This run uses the ASAP7 PDK with modified .lib files. The gates' delay, capacitance and power values were changed, so the results differ from those of the original ASAP7. The other PDK files (.lef, .gds, wire RC) are unchanged.

### src/rtl/bus_select_arbiter_if.sv
`default_nettype none
// ============================================================================
// Module : bus_select_arbiter_if
// Brief  : Request/region/strobe bundle between the requesters and the
//          peripheral-select arbiter.
// Rev    : 1.0  initial release
// ============================================================================
interface bus_select_arbiter_if;
    logic        en;
    logic [3:0]  req;
    logic [11:0] sel;
    logic [3:0]  grant;
    logic [7:0]  cs_n;
    logic [3:0]  ack;
    logic        busy;

    modport master (output en, req, sel, input grant, cs_n, ack, busy);
    modport slave  (input en, req, sel, output grant, cs_n, ack, busy);
endinterface
`default_nettype wire

### src/rtl/bus_select_arbiter.sv
`default_nettype none
// ============================================================================
// Module : bus_select_arbiter
// Brief  : Round-robin owner selection plus setup/strobe/recover timing for
//          the shared active-low 3-to-8 peripheral select.
// Rev    : 1.0  initial release
// ============================================================================
module bus_select_arbiter #(
    parameter int NREQ = 4,
    parameter int HOLD = 2
) (
    input  wire logic           clk,
    input  wire logic           reset,
    bus_select_arbiter_if.slave bus
);

    localparam logic [1:0] c_idle      = 2'd0;
    localparam logic [1:0] c_setup     = 2'd1;
    localparam logic [1:0] c_strobe    = 2'd2;
    localparam logic [1:0] c_recover   = 2'd3;
    localparam logic [3:0] c_hold_load = 4'(HOLD - 1);
    localparam logic [1:0] c_last_req  = 2'(NREQ - 1);

    logic [1:0] r_state;
    logic [1:0] r_owner;
    logic [2:0] r_region;
    logic [3:0] r_cnt;
    logic [1:0] r_ptr;
    logic [3:0] r_grant;
    logic [7:0] r_cs_n;
    logic [3:0] r_ack;
    logic       r_busy;

    logic       w_found;
    logic [1:0] w_pick;
    logic [2:0] w_idx;
    logic [2:0] w_pick_region;

    function automatic logic [3:0] f_onehot(input logic [1:0] idx);
        f_onehot = 4'b0001 << idx;
    endfunction

    // Scan from the round-robin pointer upward, wrapping at NREQ.
    always_comb begin
        w_found = 1'b0;
        w_pick  = r_ptr;
        w_idx   = 3'd0;
        for (int k = 0; k < NREQ; k++) begin
            w_idx = {1'b0, r_ptr} + 3'(k);
            if (w_idx >= 3'(NREQ)) begin
                w_idx = w_idx - 3'(NREQ);
            end
            if (!w_found && bus.req[w_idx[1:0]]) begin
                w_found = 1'b1;
                w_pick  = w_idx[1:0];
            end
        end
    end

    always_comb begin
        w_pick_region = bus.sel[2:0];
        for (int i = 0; i < NREQ; i++) begin
            if (w_pick == 2'(i)) begin
                w_pick_region = bus.sel[3*i +: 3];
            end
        end
    end

    always_ff @(posedge clk) begin
        if (reset) begin
            r_state  <= c_idle;
            r_owner  <= 2'd0;
            r_region <= 3'd0;
            r_cnt    <= 4'd0;
            r_ptr    <= 2'd0;
            r_grant  <= 4'd0;
            r_cs_n   <= 8'hFF;
            r_ack    <= 4'd0;
            r_busy   <= 1'b0;
        end else begin
            r_ack <= 4'd0;
            case (r_state)
                c_idle: begin
                    if (bus.en && w_found) begin
                        r_owner  <= w_pick;
                        r_region <= w_pick_region;
                        r_grant  <= f_onehot(w_pick);
                        r_busy   <= 1'b1;
                        r_state  <= c_setup;
                    end
                end
                c_setup: begin
                    // Losing enable aborts without moving the pointer, so the
                    // same requester wins again once enable returns.
                    if (!bus.en) begin
                        r_grant <= 4'd0;
                        r_busy  <= 1'b0;
                        r_state <= c_idle;
                    end else begin
                        r_cnt   <= c_hold_load;
                        r_cs_n  <= ~(8'h01 << r_region);
                        r_state <= c_strobe;
                    end
                end
                c_strobe: begin
                    if (!bus.en) begin
                        r_cs_n  <= 8'hFF;
                        r_grant <= 4'd0;
                        r_busy  <= 1'b0;
                        r_state <= c_idle;
                    end else if (r_cnt == 4'd0) begin
                        r_cs_n  <= 8'hFF;
                        r_ack   <= r_grant;
                        r_state <= c_recover;
                    end else begin
                        r_cnt <= r_cnt - 4'd1;
                    end
                end
                c_recover: begin
                    r_grant <= 4'd0;
                    r_busy  <= 1'b0;
                    r_ptr   <= (r_owner == c_last_req) ? 2'd0 : r_owner + 2'd1;
                    r_state <= c_idle;
                end
                default: begin
                    r_grant <= 4'd0;
                    r_cs_n  <= 8'hFF;
                    r_busy  <= 1'b0;
                    r_state <= c_idle;
                end
            endcase
        end
    end

    assign bus.grant = r_grant;
    assign bus.cs_n  = r_cs_n;
    assign bus.ack   = r_ack;
    assign bus.busy  = r_busy;

    a_grant_onehot0 : assert property (@(posedge clk) disable iff (reset)
        $onehot0(r_grant));
    a_cs_single : assert property (@(posedge clk) disable iff (reset)
        $onehot0(~r_cs_n) && ((r_cs_n == 8'hFF) || (r_grant != 4'd0)));
    a_ack_recover : assert property (@(posedge clk) disable iff (reset)
        (r_ack != 4'd0) |-> (r_state == c_recover));

endmodule
`default_nettype wire

### src/flat_wrapper.sv
// flat-port wrapper written by rule: the top's interface ports become plain ports
module bus_select_arbiter_flat 
#(
    parameter int NREQ = 4,
    parameter int HOLD = 2
)
  (clk, reset, bus_en, bus_req, bus_sel, bus_grant, bus_cs_n, bus_ack, bus_busy);
  bus_select_arbiter_if bus_i ();
  input  wire logic clk;
  input  wire logic reset;
  input wire logic [$bits(bus_i.en)-1:0] bus_en;
  input wire logic [$bits(bus_i.req)-1:0] bus_req;
  input wire logic [$bits(bus_i.sel)-1:0] bus_sel;
  output wire logic [$bits(bus_i.grant)-1:0] bus_grant;
  output wire logic [$bits(bus_i.cs_n)-1:0] bus_cs_n;
  output wire logic [$bits(bus_i.ack)-1:0] bus_ack;
  output wire logic [$bits(bus_i.busy)-1:0] bus_busy;
  assign bus_i.en = bus_en;
  assign bus_i.req = bus_req;
  assign bus_i.sel = bus_sel;
  assign bus_grant = bus_i.grant;
  assign bus_cs_n = bus_i.cs_n;
  assign bus_ack = bus_i.ack;
  assign bus_busy = bus_i.busy;
  bus_select_arbiter #(.NREQ(NREQ), .HOLD(HOLD)) u_core (.clk(clk), .reset(reset), .bus(bus_i));
endmodule
### config.mk
export PLATFORM = asap7
export DESIGN_NAME = bus_select_arbiter_flat
export DESIGN_NICKNAME = d
export VERILOG_FILES = /design/src/rtl/bus_select_arbiter_if.sv /design/src/rtl/bus_select_arbiter.sv /design/src/flat_wrapper.sv
export SDC_FILE = /design/constraint.sdc
export NUM_CORES = 1
export LEC_CHECK = 0
export ABC_AREA = 1
export BUFFER_PORTS_ARGS = -buffer_cell BUFx2_ASAP7_75t_R
export CAP_MARGIN = 40
export CORE_ASPECT_RATIO = 0.9
export CORE_MARGIN = 2
export CORE_UTILIZATION = 50
export CORNER = WC
export CTS_BUF_LIST = BUFx8_ASAP7_75t_R
export DETAILED_ROUTE_END_ITERATION = 12
export GPL_ROUTABILITY_DRIVEN = 1
export PLACE_DENSITY = 0.73
export SYNTH_ARGS = -nofsm -noshare
export SYNTH_HDL_FRONTEND = slang
export SYNTH_SLANG_ARGS = --single-unit
export WC_NLDM_LIB_FILES = /design/modified/asap7sc7p5t_AO_RVT_SS_nldm_211120.lib /design/modified/asap7sc7p5t_INVBUF_RVT_SS_nldm_220122.lib /design/modified/asap7sc7p5t_OA_RVT_SS_nldm_211120.lib /design/modified/asap7sc7p5t_SIMPLE_RVT_SS_nldm_211120.lib /design/modified/asap7sc7p5t_SEQ_RVT_SS_nldm_220123.lib
### constraint.sdc
# times in ps, capacitances in fF
create_clock -name clk -period 755 [get_ports clk]
set_input_delay 151 -clock clk [delete_from_list [all_inputs] [get_ports clk]]
set_output_delay 151 -clock clk [all_outputs]
set_load 3 [all_outputs]
### asap7_excerpts/config.mk
# Excerpt of asap7/config.mk
# A value set with ?= is a default, which the design's own settings replace.
export DONT_USE_CELLS          = *x1p*_ASAP7* *xp*_ASAP7*
export DONT_USE_CELLS          += SDF* ICG*
export PLACE_DENSITY ?= 0.60
export MIN_ROUTING_LAYER       ?= M2
export MIN_CLK_ROUTING_LAYER   ?= M4
export MAX_ROUTING_LAYER       ?= M7
### asap7_excerpts/tech.lef
# Excerpt of asap7/lef/asap7_tech_1x_201209.lef
LAYER M2
  TYPE ROUTING ;
  DIRECTION HORIZONTAL ;
  WIDTH 0.018 ;
  PITCH 0.045 0.036 ;
END M2
LAYER M3
  TYPE ROUTING ;
  DIRECTION VERTICAL ;
  PITCH 0.036 ;
  WIDTH 0.018 ;
END M3
LAYER M4
  TYPE ROUTING ;
  DIRECTION HORIZONTAL ;
  PITCH 0.048 ;
  WIDTH 0.024 ;
END M4
LAYER M5
  TYPE ROUTING ;
  DIRECTION VERTICAL ;
  PITCH 0.048 ;
  WIDTH 0.024 ;
END M5
LAYER M6
  TYPE ROUTING ;
  DIRECTION HORIZONTAL ;
  PITCH 0.064 ;
  WIDTH 0.032 ;
END M6
LAYER M7
  TYPE ROUTING ;
  DIRECTION VERTICAL ;
  PITCH 0.064 ;
  WIDTH 0.032 ;
  TYPE ROUTING ;
  DIRECTION VERTICAL ;
END M7
# Excerpt of asap7/lef/asap7sc7p5t_28_R_1x_220121a.lef
SITE asap7sc7p5t
  CLASS CORE ;
  SIZE 0.054 BY 0.270 ;
END asap7sc7p5t
### asap7_excerpts/setRC.tcl
# Excerpt of asap7/setRC.tcl
# Resistance in kohm and capacitance in fF, per um of wire. Final timing uses extracted values instead.
set_layer_rc -layer M2 -resistance 4.62311E-02 -capacitance 1.84542E-01
set_layer_rc -layer M3 -resistance 3.63251E-02 -capacitance 1.53955E-01
set_layer_rc -layer M4 -resistance 2.03083E-02 -capacitance 1.89434E-01
set_layer_rc -layer M5 -resistance 1.93005E-02 -capacitance 1.71593E-01
set_layer_rc -layer M6 -resistance 1.18619E-02 -capacitance 1.76146E-01
set_layer_rc -layer M7 -resistance 1.25311E-02 -capacitance 1.47030E-01
set_wire_rc -signal -resistance 3.23151E-02 -capacitance 1.73323E-01
set_wire_rc -clock -resistance 5.13971E-02 -capacitance 1.44549E-01
### asap7_excerpts/modified/cells.lib
/* Modified .lib (not the original ASAP7 values) */
/* Excerpt of the modified library that the flow read. Cells: for some kinds of gate, the type with
   the most instances after synthesis of the first run. It also covers part of the worst setup path
   after synthesis of the first run. Some of that path's arcs have their delay table, with only the
   index points near the path's slews and loads. Of an arc's conditions, only those that set its
   delay on the path are kept. Further tables are examples, with their first few index points only.
   Units and nominal conditions, the same in each file, are given once. Other cells, attributes and
   tables are omitted. */
/* /design/modified/asap7sc7p5t_AO_RVT_SS_nldm_211120.lib (modified) */
library (asap7sc7p5t_AO_RVT_SS_nldm_211120) {
  delay_model : table_lookup;
  capacitive_load_unit (1,ff);
  leakage_power_unit : "1pW";
  time_unit : "1ps";
  voltage_unit : "1V";
  nom_voltage : 0.63;
  lu_table_template (delay_template_7x7_x1) {
    variable_1 : input_net_transition;
    variable_2 : total_output_net_capacitance;
  }
  power_lut_template (power_template_7x7_x1) {
    variable_1 : input_transition_time;
    variable_2 : total_output_net_capacitance;
  }
  cell (AOI21x1_ASAP7_75t_R) {
    area : 0.11664;
    leakage_power () {
      value : 759.683;
    }
    pin (Y) {
      direction : output;
      function : "(!A1 * !B) + (!A2 * !B)";
      timing () {
        related_pin : "A1";
        timing_sense : negative_unate;
        timing_type : combinational;
        cell_rise (delay_template_7x7_x1) {
          index_1 ("20, 40, 80");
          index_2 ("0.36, 0.72, 1.44");
          values ( \
            "16.1027, 18.8036, 23.8236", \
            "19.0715, 22.4045, 28.2896", \
            "23.1485, 27.271, 34.6554" \
          );
        }
      }
      internal_power () {
        related_pin : "B";
        when : "(!A1 * !A2)";
        rise_power (power_template_7x7_x1) {
          index_1 ("5, 10");
          index_2 ("0.36, 0.72");
          values ( \
            "0.180587, 0.182798", \
            "0.177475, 0.178647" \
          );
        }
      }
    }
    pin (A1) {
      direction : input;
      capacitance : 0.885327;
      rise_capacitance : 0.877897;
      fall_capacitance : 0.885327;
    }
    pin (A2) {
      direction : input;
      capacitance : 0.761403;
      rise_capacitance : 0.761403;
      fall_capacitance : 0.759469;
    }
    pin (B) {
      direction : input;
      capacitance : 0.917061;
      rise_capacitance : 0.917061;
      fall_capacitance : 0.915246;
    }
  }
}
/* /design/modified/asap7sc7p5t_INVBUF_RVT_SS_nldm_220122.lib (modified) */
library (asap7sc7p5t_INVBUF_RVT_SS_nldm_211120) {
  lu_table_template (delay_template_7x7_x1) {
    variable_1 : input_net_transition;
    variable_2 : total_output_net_capacitance;
  }
  power_lut_template (power_template_7x7_x1) {
    variable_1 : input_transition_time;
    variable_2 : total_output_net_capacitance;
  }
  cell (BUFx2_ASAP7_75t_R) {
    area : 0.0729;
    leakage_power () {
      value : 716.642;
    }
    pin (Y) {
      direction : output;
      function : "A";
      timing () {
        related_pin : "A";
        timing_sense : positive_unate;
        timing_type : combinational;
        cell_rise (delay_template_7x7_x1) {
          index_1 ("5, 10, 20");
          index_2 ("1.44, 2.88");
          values ( \
            "38.3191, 46.6365", \
            "41.2976, 49.6522", \
            "46.9383, 55.2175" \
          );
        }
      }
    }
    pin (A) {
      direction : input;
      capacitance : 0.400135;
      rise_capacitance : 0.400135;
      fall_capacitance : 0.400036;
    }
  }
  cell (INVx1_ASAP7_75t_R) {
    area : 0.04374;
    leakage_power () {
      value : 304.078;
    }
    pin (Y) {
      direction : output;
      function : "!A";
      timing () {
        related_pin : "A";
        timing_sense : negative_unate;
        timing_type : combinational;
        cell_rise (delay_template_7x7_x1) {
          index_1 ("20, 40, 80");
          index_2 ("2.88, 5.76, 11.52");
          values ( \
            "26.9704, 43.8871, 77.7268", \
            "33.9533, 50.9191, 84.6559", \
            "45.9301, 64.8954, 98.7372" \
          );
        }
      }
      internal_power () {
        related_pin : "A";
        rise_power (power_template_7x7_x1) {
          index_1 ("5, 10, 20");
          index_2 ("0.72, 1.44");
          values ( \
            "0.0834142, 0.0847019", \
            "0.0810297, 0.0828652", \
            "0.0782975, 0.0795665" \
          );
        }
      }
    }
    pin (A) {
      direction : input;
      capacitance : 0.636643;
      rise_capacitance : 0.636643;
      fall_capacitance : 0.635923;
    }
  }
}
/* /design/modified/asap7sc7p5t_OA_RVT_SS_nldm_211120.lib (modified) */
library (asap7sc7p5t_OA_RVT_SS_nldm_211120) {
  lu_table_template (delay_template_7x7_x1) {
    variable_1 : input_net_transition;
    variable_2 : total_output_net_capacitance;
  }
  cell (OAI21x1_ASAP7_75t_R) {
    area : 0.11664;
    leakage_power () {
      value : 1546.46;
    }
    pin (Y) {
      direction : output;
      function : "(!A1 * !A2) + (!B)";
      timing () {
        related_pin : "B";
        timing_sense : negative_unate;
        timing_type : combinational;
        when : "(!A1 * A2)";
        cell_fall (delay_template_7x7_x1) {
          index_1 ("40, 80, 160");
          index_2 ("1.44, 2.88, 5.76");
          values ( \
            "24.8289, 31.9305, 44.3081", \
            "32.9265, 42.401, 57.5344", \
            "43.843, 56.6981, 77.1915" \
          );
        }
      }
    }
    pin (A1) {
      direction : input;
      capacitance : 1.02824;
      rise_capacitance : 1.02824;
      fall_capacitance : 1.01848;
    }
    pin (A2) {
      direction : input;
      capacitance : 0.874367;
      rise_capacitance : 0.874367;
      fall_capacitance : 0.872499;
    }
    pin (B) {
      direction : input;
      capacitance : 1.16756;
      rise_capacitance : 1.16664;
      fall_capacitance : 1.16756;
    }
  }
}
/* /design/modified/asap7sc7p5t_SIMPLE_RVT_SS_nldm_211120.lib (modified) */
library (asap7sc7p5t_SIMPLE_RVT_SS_nldm_211120) {
  lu_table_template (delay_template_7x7_x1) {
    variable_1 : input_net_transition;
    variable_2 : total_output_net_capacitance;
  }
  cell (AND2x2_ASAP7_75t_R) {
    area : 0.08748;
    leakage_power () {
      value : 1468;
    }
    pin (Y) {
      direction : output;
      function : "(A * B)";
      timing () {
        related_pin : "B";
        timing_sense : positive_unate;
        timing_type : combinational;
        cell_rise (delay_template_7x7_x1) {
          index_1 ("20, 40, 80");
          index_2 ("1.44, 2.88");
          values ( \
            "35.1628, 41.2259", \
            "41.8953, 47.9338", \
            "51.7544, 57.9711" \
          );
        }
      }
    }
    pin (A) {
      direction : input;
      capacitance : 0.331147;
      rise_capacitance : 0.331147;
      fall_capacitance : 0.323494;
    }
    pin (B) {
      direction : input;
      capacitance : 0.362887;
      rise_capacitance : 0.362517;
      fall_capacitance : 0.362887;
    }
  }
  cell (NAND2x1_ASAP7_75t_R) {
    area : 0.08748;
    leakage_power () {
      value : 428.358;
    }
    pin (Y) {
      direction : output;
      function : "(!A) + (!B)";
      timing () {
        related_pin : "A";
        timing_sense : negative_unate;
        timing_type : combinational;
        cell_rise (delay_template_7x7_x1) {
          index_1 ("5, 10, 20");
          index_2 ("0.72, 1.44");
          values ( \
            "21.5876, 28.4327", \
            "23.9588, 30.8627", \
            "29.0607, 35.9227" \
          );
        }
      }
    }
    pin (A) {
      direction : input;
      capacitance : 0.758417;
      rise_capacitance : 0.758417;
      fall_capacitance : 0.731784;
    }
    pin (B) {
      direction : input;
      capacitance : 0.758044;
      rise_capacitance : 0.757969;
      fall_capacitance : 0.758044;
    }
  }
  cell (NOR2x1_ASAP7_75t_R) {
    area : 0.08748;
    leakage_power () {
      value : 960.296;
    }
    pin (Y) {
      direction : output;
      function : "(!A * !B)";
      timing () {
        related_pin : "B";
        timing_sense : negative_unate;
        timing_type : combinational;
        cell_fall (delay_template_7x7_x1) {
          index_1 ("40, 80, 160");
          index_2 ("0.72, 1.44, 2.88");
          values ( \
            "23.0694, 28.8979, 38.0013", \
            "31.2412, 39.4472, 51.9398", \
            "43.0513, 54.2445, 71.8489" \
          );
        }
      }
    }
    pin (A) {
      direction : input;
      capacitance : 0.808576;
      rise_capacitance : 0.785259;
      fall_capacitance : 0.808576;
    }
    pin (B) {
      direction : input;
      capacitance : 0.821862;
      rise_capacitance : 0.821862;
      fall_capacitance : 0.820381;
    }
  }
  cell (OR3x1_ASAP7_75t_R) {
    area : 0.08748;
    leakage_power () {
      value : 432.626;
    }
    pin (Y) {
      direction : output;
      function : "(A) + (B) + (C)";
      timing () {
        related_pin : "A";
        timing_sense : positive_unate;
        timing_type : combinational;
        cell_rise (delay_template_7x7_x1) {
          index_1 ("5, 10");
          index_2 ("0.72, 1.44");
          values ( \
            "25.4111, 31.8486", \
            "27.7147, 34.1839" \
          );
        }
      }
    }
    pin (A) {
      direction : input;
      capacitance : 0.516228;
      rise_capacitance : 0.516228;
      fall_capacitance : 0.515533;
    }
    pin (B) {
      direction : input;
      capacitance : 0.480249;
      rise_capacitance : 0.47405;
      fall_capacitance : 0.480249;
    }
    pin (C) {
      direction : input;
      capacitance : 0.480739;
      rise_capacitance : 0.472341;
      fall_capacitance : 0.480739;
    }
  }
  cell (XOR2x2_ASAP7_75t_R) {
    area : 0.16038;
    leakage_power () {
      value : 2139.49;
    }
    pin (Y) {
      direction : output;
      function : "(A * !B) + (!A * B)";
      timing () {
        related_pin : "A";
        timing_sense : positive_unate;
        timing_type : combinational;
        when : "!B";
        cell_rise (delay_template_7x7_x1) {
          index_1 ("5, 10");
          index_2 ("1.44, 2.88, 5.76");
          values ( \
            "40.4958, 47.9808, 60.8774", \
            "42.2814, 49.7504, 62.6379" \
          );
        }
      }
    }
    pin (A) {
      direction : input;
      capacitance : 0.643914;
      rise_capacitance : 0.595465;
      fall_capacitance : 0.643914;
    }
    pin (B) {
      direction : input;
      capacitance : 0.684879;
      rise_capacitance : 0.684879;
      fall_capacitance : 0.678796;
    }
  }
}
/* /design/modified/asap7sc7p5t_SEQ_RVT_SS_nldm_220123.lib (modified) */
library (asap7sc7p5t_SEQ_RVT_SS_nldm_220123) {
  lu_table_template (delay_template_7x7) {
    variable_1 : input_net_transition;
    variable_2 : total_output_net_capacitance;
  }
  power_lut_template (passive_power_template_7x1) {
    variable_1 : input_transition_time;
  }
  cell (DFFHQNx1_ASAP7_75t_R) {
    area : 0.2916;
    leakage_power () {
      value : 1416.71;
    }
    pin (QN) {
      direction : output;
      function : "IQN";
      timing () {
        related_pin : "CLK";
        timing_sense : non_unate;
        timing_type : rising_edge;
        cell_fall (delay_template_7x7) {
          index_1 ("5, 10");
          index_2 ("2.88, 5.76");
          values ( \
            "102.072, 123.587", \
            "104.131, 125.651" \
          );
        }
      }
    }
    pin (CLK) {
      direction : input;
      capacitance : 0.37071;
      rise_capacitance : 0.370651;
      fall_capacitance : 0.37071;
      internal_power () {
        when : "(!D * !QN)";
        fall_power (passive_power_template_7x1) {
          index_1 ("5, 10");
          values ( \
            "0.38812, 0.386311" \
          );
        }
      }
    }
    pin (D) {
      direction : input;
      capacitance : 0.435523;
      rise_capacitance : 0.435523;
      fall_capacitance : 0.430485;
    }
    ff (IQN,IQNN) {
      clocked_on : "CLK";
      next_state : "!D";
    }
  }
}
Results with the modified .lib:
# Use of the excerpt's cells after synthesis of the first run

Cells by type:

| cell type        | count | total area (um^2) |
|---|---|---|
| INVx1            | 68    | 2.974 |
| DFFHQNx1         | 30    | 8.748 |
| NOR2x1           | 26    | 2.274 |
| AOI21x1          | 20    | 2.333 |
| OAI21x1          | 17    | 1.983 |
| AND2x2           | 15    | 1.312 |
| NAND2x1          | 15    | 1.312 |
| BUFx2            | 6     | 0.437 |
| XOR2x2           | 2     | 0.321 |
| OR3x1            | 1     | 0.087 |
| other types (18) | 65    | 7.873 |
| all cells        | 265   | 29.656 |

# Cell delays on the worst setup path before layout of the first run

OpenSTA, ideal clock, no wires.

Kind: register to register
Clock arrival at the launching flip-flop: 0.0 ps

Arc by arc:

| cell type | arc       | transitions  | slew at the input (ps) | fanout | output load (fF) | cell delay (ps) |
|---|---|---|---|---|---|---|
| DFFHQNx1  | CLK -> QN | rise -> fall | 0.0                    | 4      | 3.68             | 106.0 |
| INVx1     | A -> Y    | fall -> rise | 70.5                   | 7      | 5.56             | 60.3 |
| NOR2x1    | B -> Y    | rise -> fall | 83.7                   | 2      | 2.53             | 49.7 |
| NOR2x2    | B -> Y    | fall -> rise | 50.8                   | 3      | 1.94             | 27.4 |
| AND2x2    | B -> Y    | rise -> rise | 35.2                   | 2      | 1.25             | 39.5 |
| AOI21x1   | B -> Y    | rise -> fall | 19.1                   | 2      | 2.98             | 23.6 |
| NOR3x2    | B -> Y    | fall -> rise | 42.9                   | 6      | 5.61             | 44.9 |
| NOR2x2    | A -> Y    | rise -> fall | 65.2                   | 1      | 0.92             | 30.2 |
| AOI21x1   | B -> Y    | fall -> rise | 27.9                   | 9      | 7.47             | 67.8 |
| OAI21x1   | B -> Y    | rise -> fall | 121.7                  | 4      | 4.46             | 59.7 |
| AOI21x1   | A1 -> Y   | fall -> rise | 69.4                   | 1      | 0.87             | 27.5 |
| OAI21x1   | A2 -> Y   | rise -> fall | 34.9                   | 1      | 0.76             | 17.5 |
| AOI21x1   | A2 -> Y   | fall -> rise | 20.5                   | 1      | 0.44             | 17.7 |

Data arrival time: 571.9 ps
Data required time: 721.3 ps
Slack: 149.5 ps

Results with the modified .lib:
==> impl_metrics.yaml, run 1 <==
status:
  status: "complete, no violations"
synthesis:
  synth-xor-area-share_pct: 1.622
  ys_ff_latch: 30
  avgSynthCellArea_um2: 0.1119
  ys_warn_count: 1
  yosysSeqAreaShare_pct: 29.50
  syn_inst: 265
  synth.distinct_cells: 28
  synthSimpleGateAreaFrac_pct: 23.60
  synth-compound-area-share_pct: 31.56
  synth.cell_area_um2: 29.66
  synth_comb_area_leader: "compound AO/OA/AOI/OAI gates"
  synthesis.nets: 284
  synthAdderAreaFrac_pct: 0
power_and_ir_drop:
  pwr-share-comb_pct: 30.8
  vdd_drop_max_mv: 0.6973
  seqPwrFrac_pct: 41.8
  clkPwrFrac_pct: 27.4
  pwr_density_cell_mw_per_mm2: 2619
  finalPower_uw: 89.29
  p_sw_uw: 29.53
  p_sw_share_pct: 33.07
  p_int_uw: 59.53
  p_leak_nw: 224.1
floorplanning:
  start_util_pct: 52.50
  ioPinCount: 36
  rows: 26
  die_area_um2: 137.0
  die_x_um: 12.12
  coreArea_um2: 56.48
  die_h_um: 11.31
timing:
  holdWs_ps: 88.10
  min_period_ps: 672.4
  slew_viol_final: 0
  rsz0062_at_grt: "no"
  setup_viol: 0
  fmax_mhz: 1487
  clock_skew_ps: 3.620
  worstMarginPinSlew_ps: 162.6
  relSlewSlack_pct: 49.20
  hold_viol_final: 0
  tns_ps: 0
  fin_crit_sh_pct: 89.07
final_layout:
  fin_area_um2: 34.09
  n_fill_cell: 331
  seq_area_um2: 8.748
  area_delta_synth_final_pct: 14.94
  antenna_cells: 0
  nets: 319
  fin_cells: 353
  multi_input_area_um2: 16.84
  drive_gt1_share_pct: 31.89
global_routing:
  grt_first_pass_wirelength_um: 885
  grt_max_degree: 17
  grt.overflow.total: 0
  grt_pass1_vias: 1904
  grt_usage_pct: 4.964
clock_network:
  clk_path_buf_depth: 2
  path_clk_slew_ps: 30
  root_buffer: "BUFx8"
  clk_latency_ps: 106
  cts_tree: "done"
  cts_resized: 0
  h-tree-depth: 2
  clock_sinks: 30
  cts_made_buffers: 5
  postCtsHoldBufs: 0
  post-cts-setup-buffer-count: 0
placed_design:
  place_area_um2: 33.05
  post-place-cells: 345
  port_buffers: 35
  hpwl_um: 441.7
  place.gp.congestion: 0.5483
setup_path:
  arrival_ps: 751
  critPathLaunchType: "flip-flop"
  cp-end-kind: "flip-flop"
  max_stage_delay_ps: 98
  worstSetupPathType: "flip-flop to flip-flop"
  crit_path_max_fanout: 12
  slowest_stage: "DFFHQNx1"
  cp_cell_sequence: "BUFx6f, XNOR2x2, NAND2x1, AOI211x1, NAND2x1, OAI21x1, AOI21x1, NAND2x1, AOI21x1, OAI21x1, AOI21x1"
  worstPathRequired_ps: 834
detailed_routing:
  drt-total-wl_um: 520
  dr.pass1.iters: 2
  route.detailed.drc: 0
  wl_m3_um: 207
  num_vias: 2037
  m2Wirelength_um: 238
  via_per_inst: 5.771
  dr_wl_m4_um: 56
  wire_per_inst_um: 1.473
  ant_nets: 0
  drtIter0Drc: 36
worst_hold_path:
  holdCritPathClass: "flip-flop to flip-flop"
job:
  maxCapViolCount: 0
-- cell type report --
cell class	count	area share, %
well taps	52	4.448
inverters	70	9.110
flip-flops and latches	30	25.66
clock inverters	3	0.4705
multi-input cells	156	49.40
clock buffers	5	2.566
repair buffers	37	8.340
-- final timing paths --
kind,start,endpoint,slack (ps),cells after the start
hold / removal,u_core.r_cnt[3],u_core.r_cnt[3],88,1
setup / recovery,u_core.r_ptr[0],u_core.r_region[0],83,11
hold reg to reg,u_core.r_cnt[3],u_core.r_cnt[3],88,1
setup reg to reg,u_core.r_ptr[0],u_core.r_region[0],83,11
-- registers in the layout, indices dropped and copies added (netlist names) --
name / count
u_core.bus.ack: 4
u_core.bus.busy: 1
u_core.bus.cs_n: 8
u_core.bus.grant: 4
u_core.r_cnt: 4
u_core.r_owner: 2
u_core.r_ptr: 2
u_core.r_region: 3
u_core.r_state: 2
-- through the flow --
stage | utilization, % | worst slack [ps]
after floorplan | - | 149.5
after global placement | 58.52 | 87.51
after detailed placement | 58.52 | 79.31
after CTS | 60.35 | 81.00
after global routing | 60.35 | 49.32
final | 60.35 | 82.56
-- power groups by stage --
stage	Sequential (mW)	Combinational, mW	Clock [mW]
floorplan	0.0379	0.0237	0
global placement	0.0385	0.0275	0
detailed placement	0.0385	0.0276	0
CTS	0.0373	0.0277	0.0250
global route	0.0375	0.0293	0.0265
finish	0.0373	0.0275	0.0245
-- cells in the mapped netlist --
| cell type | n | area share [%] |
|---|---|---|
| NAND2x2 | 1 | 0.49 |
| AO21x1 | 10 | 2.9 |
| AND2x2 | 15 | 4.4 |
| OR3x1 | 1 | 0.29 |
| AOI21x1 | 20 | 7.9 |
| XNOR2x2 | 1 | 0.54 |
| AOI22x1 | 4 | 2.0 |
| AOI211x1 | 5 | 2.9 |
| NAND3x1 | 1 | 0.54 |
| NOR2x2 | 6 | 2.9 |
| INVx3 | 1 | 0.25 |
| NOR2x1 | 26 | 7.7 |
| AND4x1 | 1 | 0.34 |
| OA211x2 | 8 | 3.1 |
| OAI22x1 | 1 | 0.49 |
| BUFx4f | 1 | 0.39 |
| AND3x1 | 5 | 1.5 |
| DFFHQNx1 | 30 | 29 |
| OA21x2 | 16 | 5.5 |
| INVx2 | 1 | 0.20 |
| NAND2x1 | 15 | 4.4 |
| XOR2x2 | 2 | 1.1 |
| OAI21x1 | 17 | 6.7 |
| BUFx6f | 1 | 0.49 |
| NOR3x2 | 1 | 0.98 |
| BUFx2 | 6 | 1.5 |
| BUFx12f | 1 | 0.88 |
| INVx1 | 68 | 10 |
-- critical path, delay by kind of cell (launching register included) --
kind	cells	cell delay (ps)
buffers and inverters	1	72
DFF	1	98
and+or+nand+nor	3	162
AOI/OAI and AO/OA	6	213
xor gates and xnor gates	1	96
-- metal layers --
metal	track usage [%]	share of wire, %
M5	1.500	3.3
M4	3.010	11
M6	0	0
M2	11.75	46
M7	0	0
M3	8.103	40
-- cells by family (layout without fill, tap and decap cells) --
logic type             after synthesis  in the layout
AO/OA/AOI/OAI                       81             81
XOR/XNOR                             3              3
buffers and inverters               79            115
flip-flops                          30             30
AND/OR/NAND/NOR                     72             72
-- cells in the final DEF (no fill, tap or decap), drive strengths merged --
| master | instances |
|---|---|
| AND2 | 15 |
| AND3 | 5 |
| AND4 | 1 |
| AO21 | 10 |
| AOI21 | 20 |
| AOI211 | 5 |
| AOI22 | 4 |
| BUF | 42 |
| DFFHQN | 30 |
| INV | 73 |
| NAND2 | 16 |
| NAND3 | 1 |
| NOR2 | 32 |
| NOR3 | 1 |
| OA21 | 16 |
| OA211 | 8 |
| OAI21 | 17 |
| OAI22 | 1 |
| OR3 | 1 |
| XNOR2 | 1 |
| XOR2 | 2 |
Power figures use the tool's default switching activity.
==> inputs of run 2 (changes only) <==
CTS_BUF_LIST = not set   (was BUFx8_ASAP7_75t_R)
Results with the modified .lib:
==> run 2 against run 1 <==
Die area is the same. Highest routed layer unchanged. Via count shrank 1.1%. Cell count is the same. First-iteration DRC count shrank 28%. Largest cell class unchanged.
==> impl_metrics.yaml, run 2 (synthesized netlist as in run 1, its figures left out) <==
power_and_ir_drop:
  p_leak_nw: 223.8
  vdd_drop_max_mv: 0.7080
  seqPwrFrac_pct: 41.8
  pwr_density_cell_mw_per_mm2: 2611
  p_sw_uw: 29.73
  p_int_uw: 58.97
  pwr-share-comb_pct: 30.9
  clkPwrFrac_pct: 27.3
  p_sw_share_pct: 33.43
  finalPower_uw: 88.92
clock_network:
  post-cts-setup-buffer-count: 0
  h-tree-depth: 2
  cts_made_buffers: 5
  clk_latency_ps: 120
  clk_path_buf_depth: 2
  path_clk_slew_ps: 66
  root_buffer: "BUFx2"
  clock_sinks: 30
  postCtsHoldBufs: 0
  cts_tree: "done"
  cts_resized: 0
setup_path:
  cp.depth: 11
  arrival_ps: 776
  path_buf_inv: 1
  crit_family: "compound AO/OA/AOI/OAI gates"
  r2r_cells: 11
  worstSetupPathType: "flip-flop to flip-flop"
  worstPathRequired_ps: 848
  critPathLaunchType: "flip-flop"
  cp_cell_sequence: "BUFx6f, XNOR2x2, NAND2x1, AOI211x1, NAND2x1, OAI21x1, AOI21x1, NAND2x1, AOI21x1, OAI21x1, AOI21x1"
  max_stage_delay_ps: 110
  crit_path_max_fanout: 12
  slowest_stage: "DFFHQNx1"
  cp-end-kind: "flip-flop"
placed_design:
  port_buffers: 35
  hpwl_um: 441.7
  place.gp.congestion: 0.5483
final_layout:
  antenna_cells: 0
  area_delta_synth_final_pct: 14.85
  final_cell_mix: "INVx1 (68), BUFx2 (40), DFFHQNx1 (30)"
  layout_commonest_cell: "INVx1"
  largest_reg_flops: 8
  nets: 319
  drive_gt1_share_pct: 32.23
global_routing:
  grt.overflow.total: 0
  grt_first_pass_wirelength_um: 879
  grt_usage_pct: 4.898
  grt_pass1_vias: 1904
  grt_max_degree: 17
floorplanning:
  die_x_um: 12.12
  start_util_pct: 52.50
  coreArea_um2: 56.48
  ioPinCount: 36
  die_area_um2: 137.0
  die_h_um: 11.31
  rows: 26
detailed_routing:
  drtIter0Drc: 26
  ant_nets: 0
  route.detailed.drc: 0
  drt-total-wl_um: 518
  num_vias: 2015
  wire_per_inst_um: 1.467
  dr.pass1.iters: 3
  via_per_inst: 5.708
job:
  maxCapViolCount: 0
timing:
  worstMarginPinSlew_ps: 162.5
  clock_skew_ps: 11.48
  rsz0062_at_grt: "no"
  min_period_ps: 683.6
  setup_viol: 0
  tns_ps: 0
  fin_crit_sh_pct: 90.55
  fmax_mhz: 1463
  hold_viol_final: 0
  relSlewSlack_pct: 49.21
  slew_viol_final: 0
worst_hold_path:
  holdCritPathClass: "primary input to flip-flop"
  hold_depth: 5
status:
  status: "complete, no violations"
## run 2: changes by cell type in the layout (fill, tap and decap cells not counted), sizes merged
| cell | before | now |
|---|---|---|
| BUF | 42 | 45 |
| INV | 73 | 70 |
## run 2: through the flow
stage          setup slack (ps)  util, %  area (µm²)  hold slack [ps]  cells
2_1_floorplan             149.5        -       29.66            80.50    265
3_3_place_gp              87.51    58.52       33.05            85.80    345
3_5_place_dp              79.31    58.52       33.05            85.99    345
4_1_cts                   69.78    60.30       34.06            81.81    353
5_1_grt                   36.30    60.30       34.06            74.29    353
6_report                  71.36    60.30       34.06            84.61    353
## run 2: cell type report
| class | instances | area (µm²) |
|---|---|---|
| fill | 325 | 22.42 |
| clock buffer | 8 | 1.006 |
| inverter | 70 | 3.106 |
| multi-input combinational | 156 | 16.84 |
| tap | 52 | 1.516 |
| sequential | 30 | 8.748 |
| timing repair buffer | 37 | 2.843 |
## run 2: worst paths after layout
kind / endpoint / startpoint / slack (ps)
max: u_core.r_region[0] / u_core.r_ptr[0] / 71
min: u_core.r_region[1] / bus_sel[10] / 85
max reg2reg: u_core.r_region[0] / u_core.r_ptr[0] / 71
min reg2reg: u_core.r_cnt[3] / u_core.r_cnt[3] / 86
## run 2: power groups by stage
stage	registers (mW)	clock network, mW	logic (mW)
global placement	0.0385	0	0.0275
global route	0.0374	0.0260	0.0293
finish	0.0372	0.0243	0.0274
detailed placement	0.0385	0	0.0276
floorplan	0.0379	0	0.0237
CTS	0.0372	0.0246	0.0277
## run 2: per-layer routing
| metal | wire [µm] | global-route usage, % | up-vias |
|---|---|---|---|
| M1 | - | - | 893 |
| M2 | 235 | 11.69 | 1010 |
| M3 | 206 | 8.081 | 96 |
| M4 | 60 | 2.896 | 16 |
| M5 | 15 | 1.317 | 0 |
| M6 | 0 | 0 | 0 |
| M7 | 0 | 0 | - |
## run 2: worst min-delay path, stage by stage
cell and delay [ps]:
BUFx2 36, INVx1 13, AOI21x1 15, OAI21x1 12, AOI21x1 12
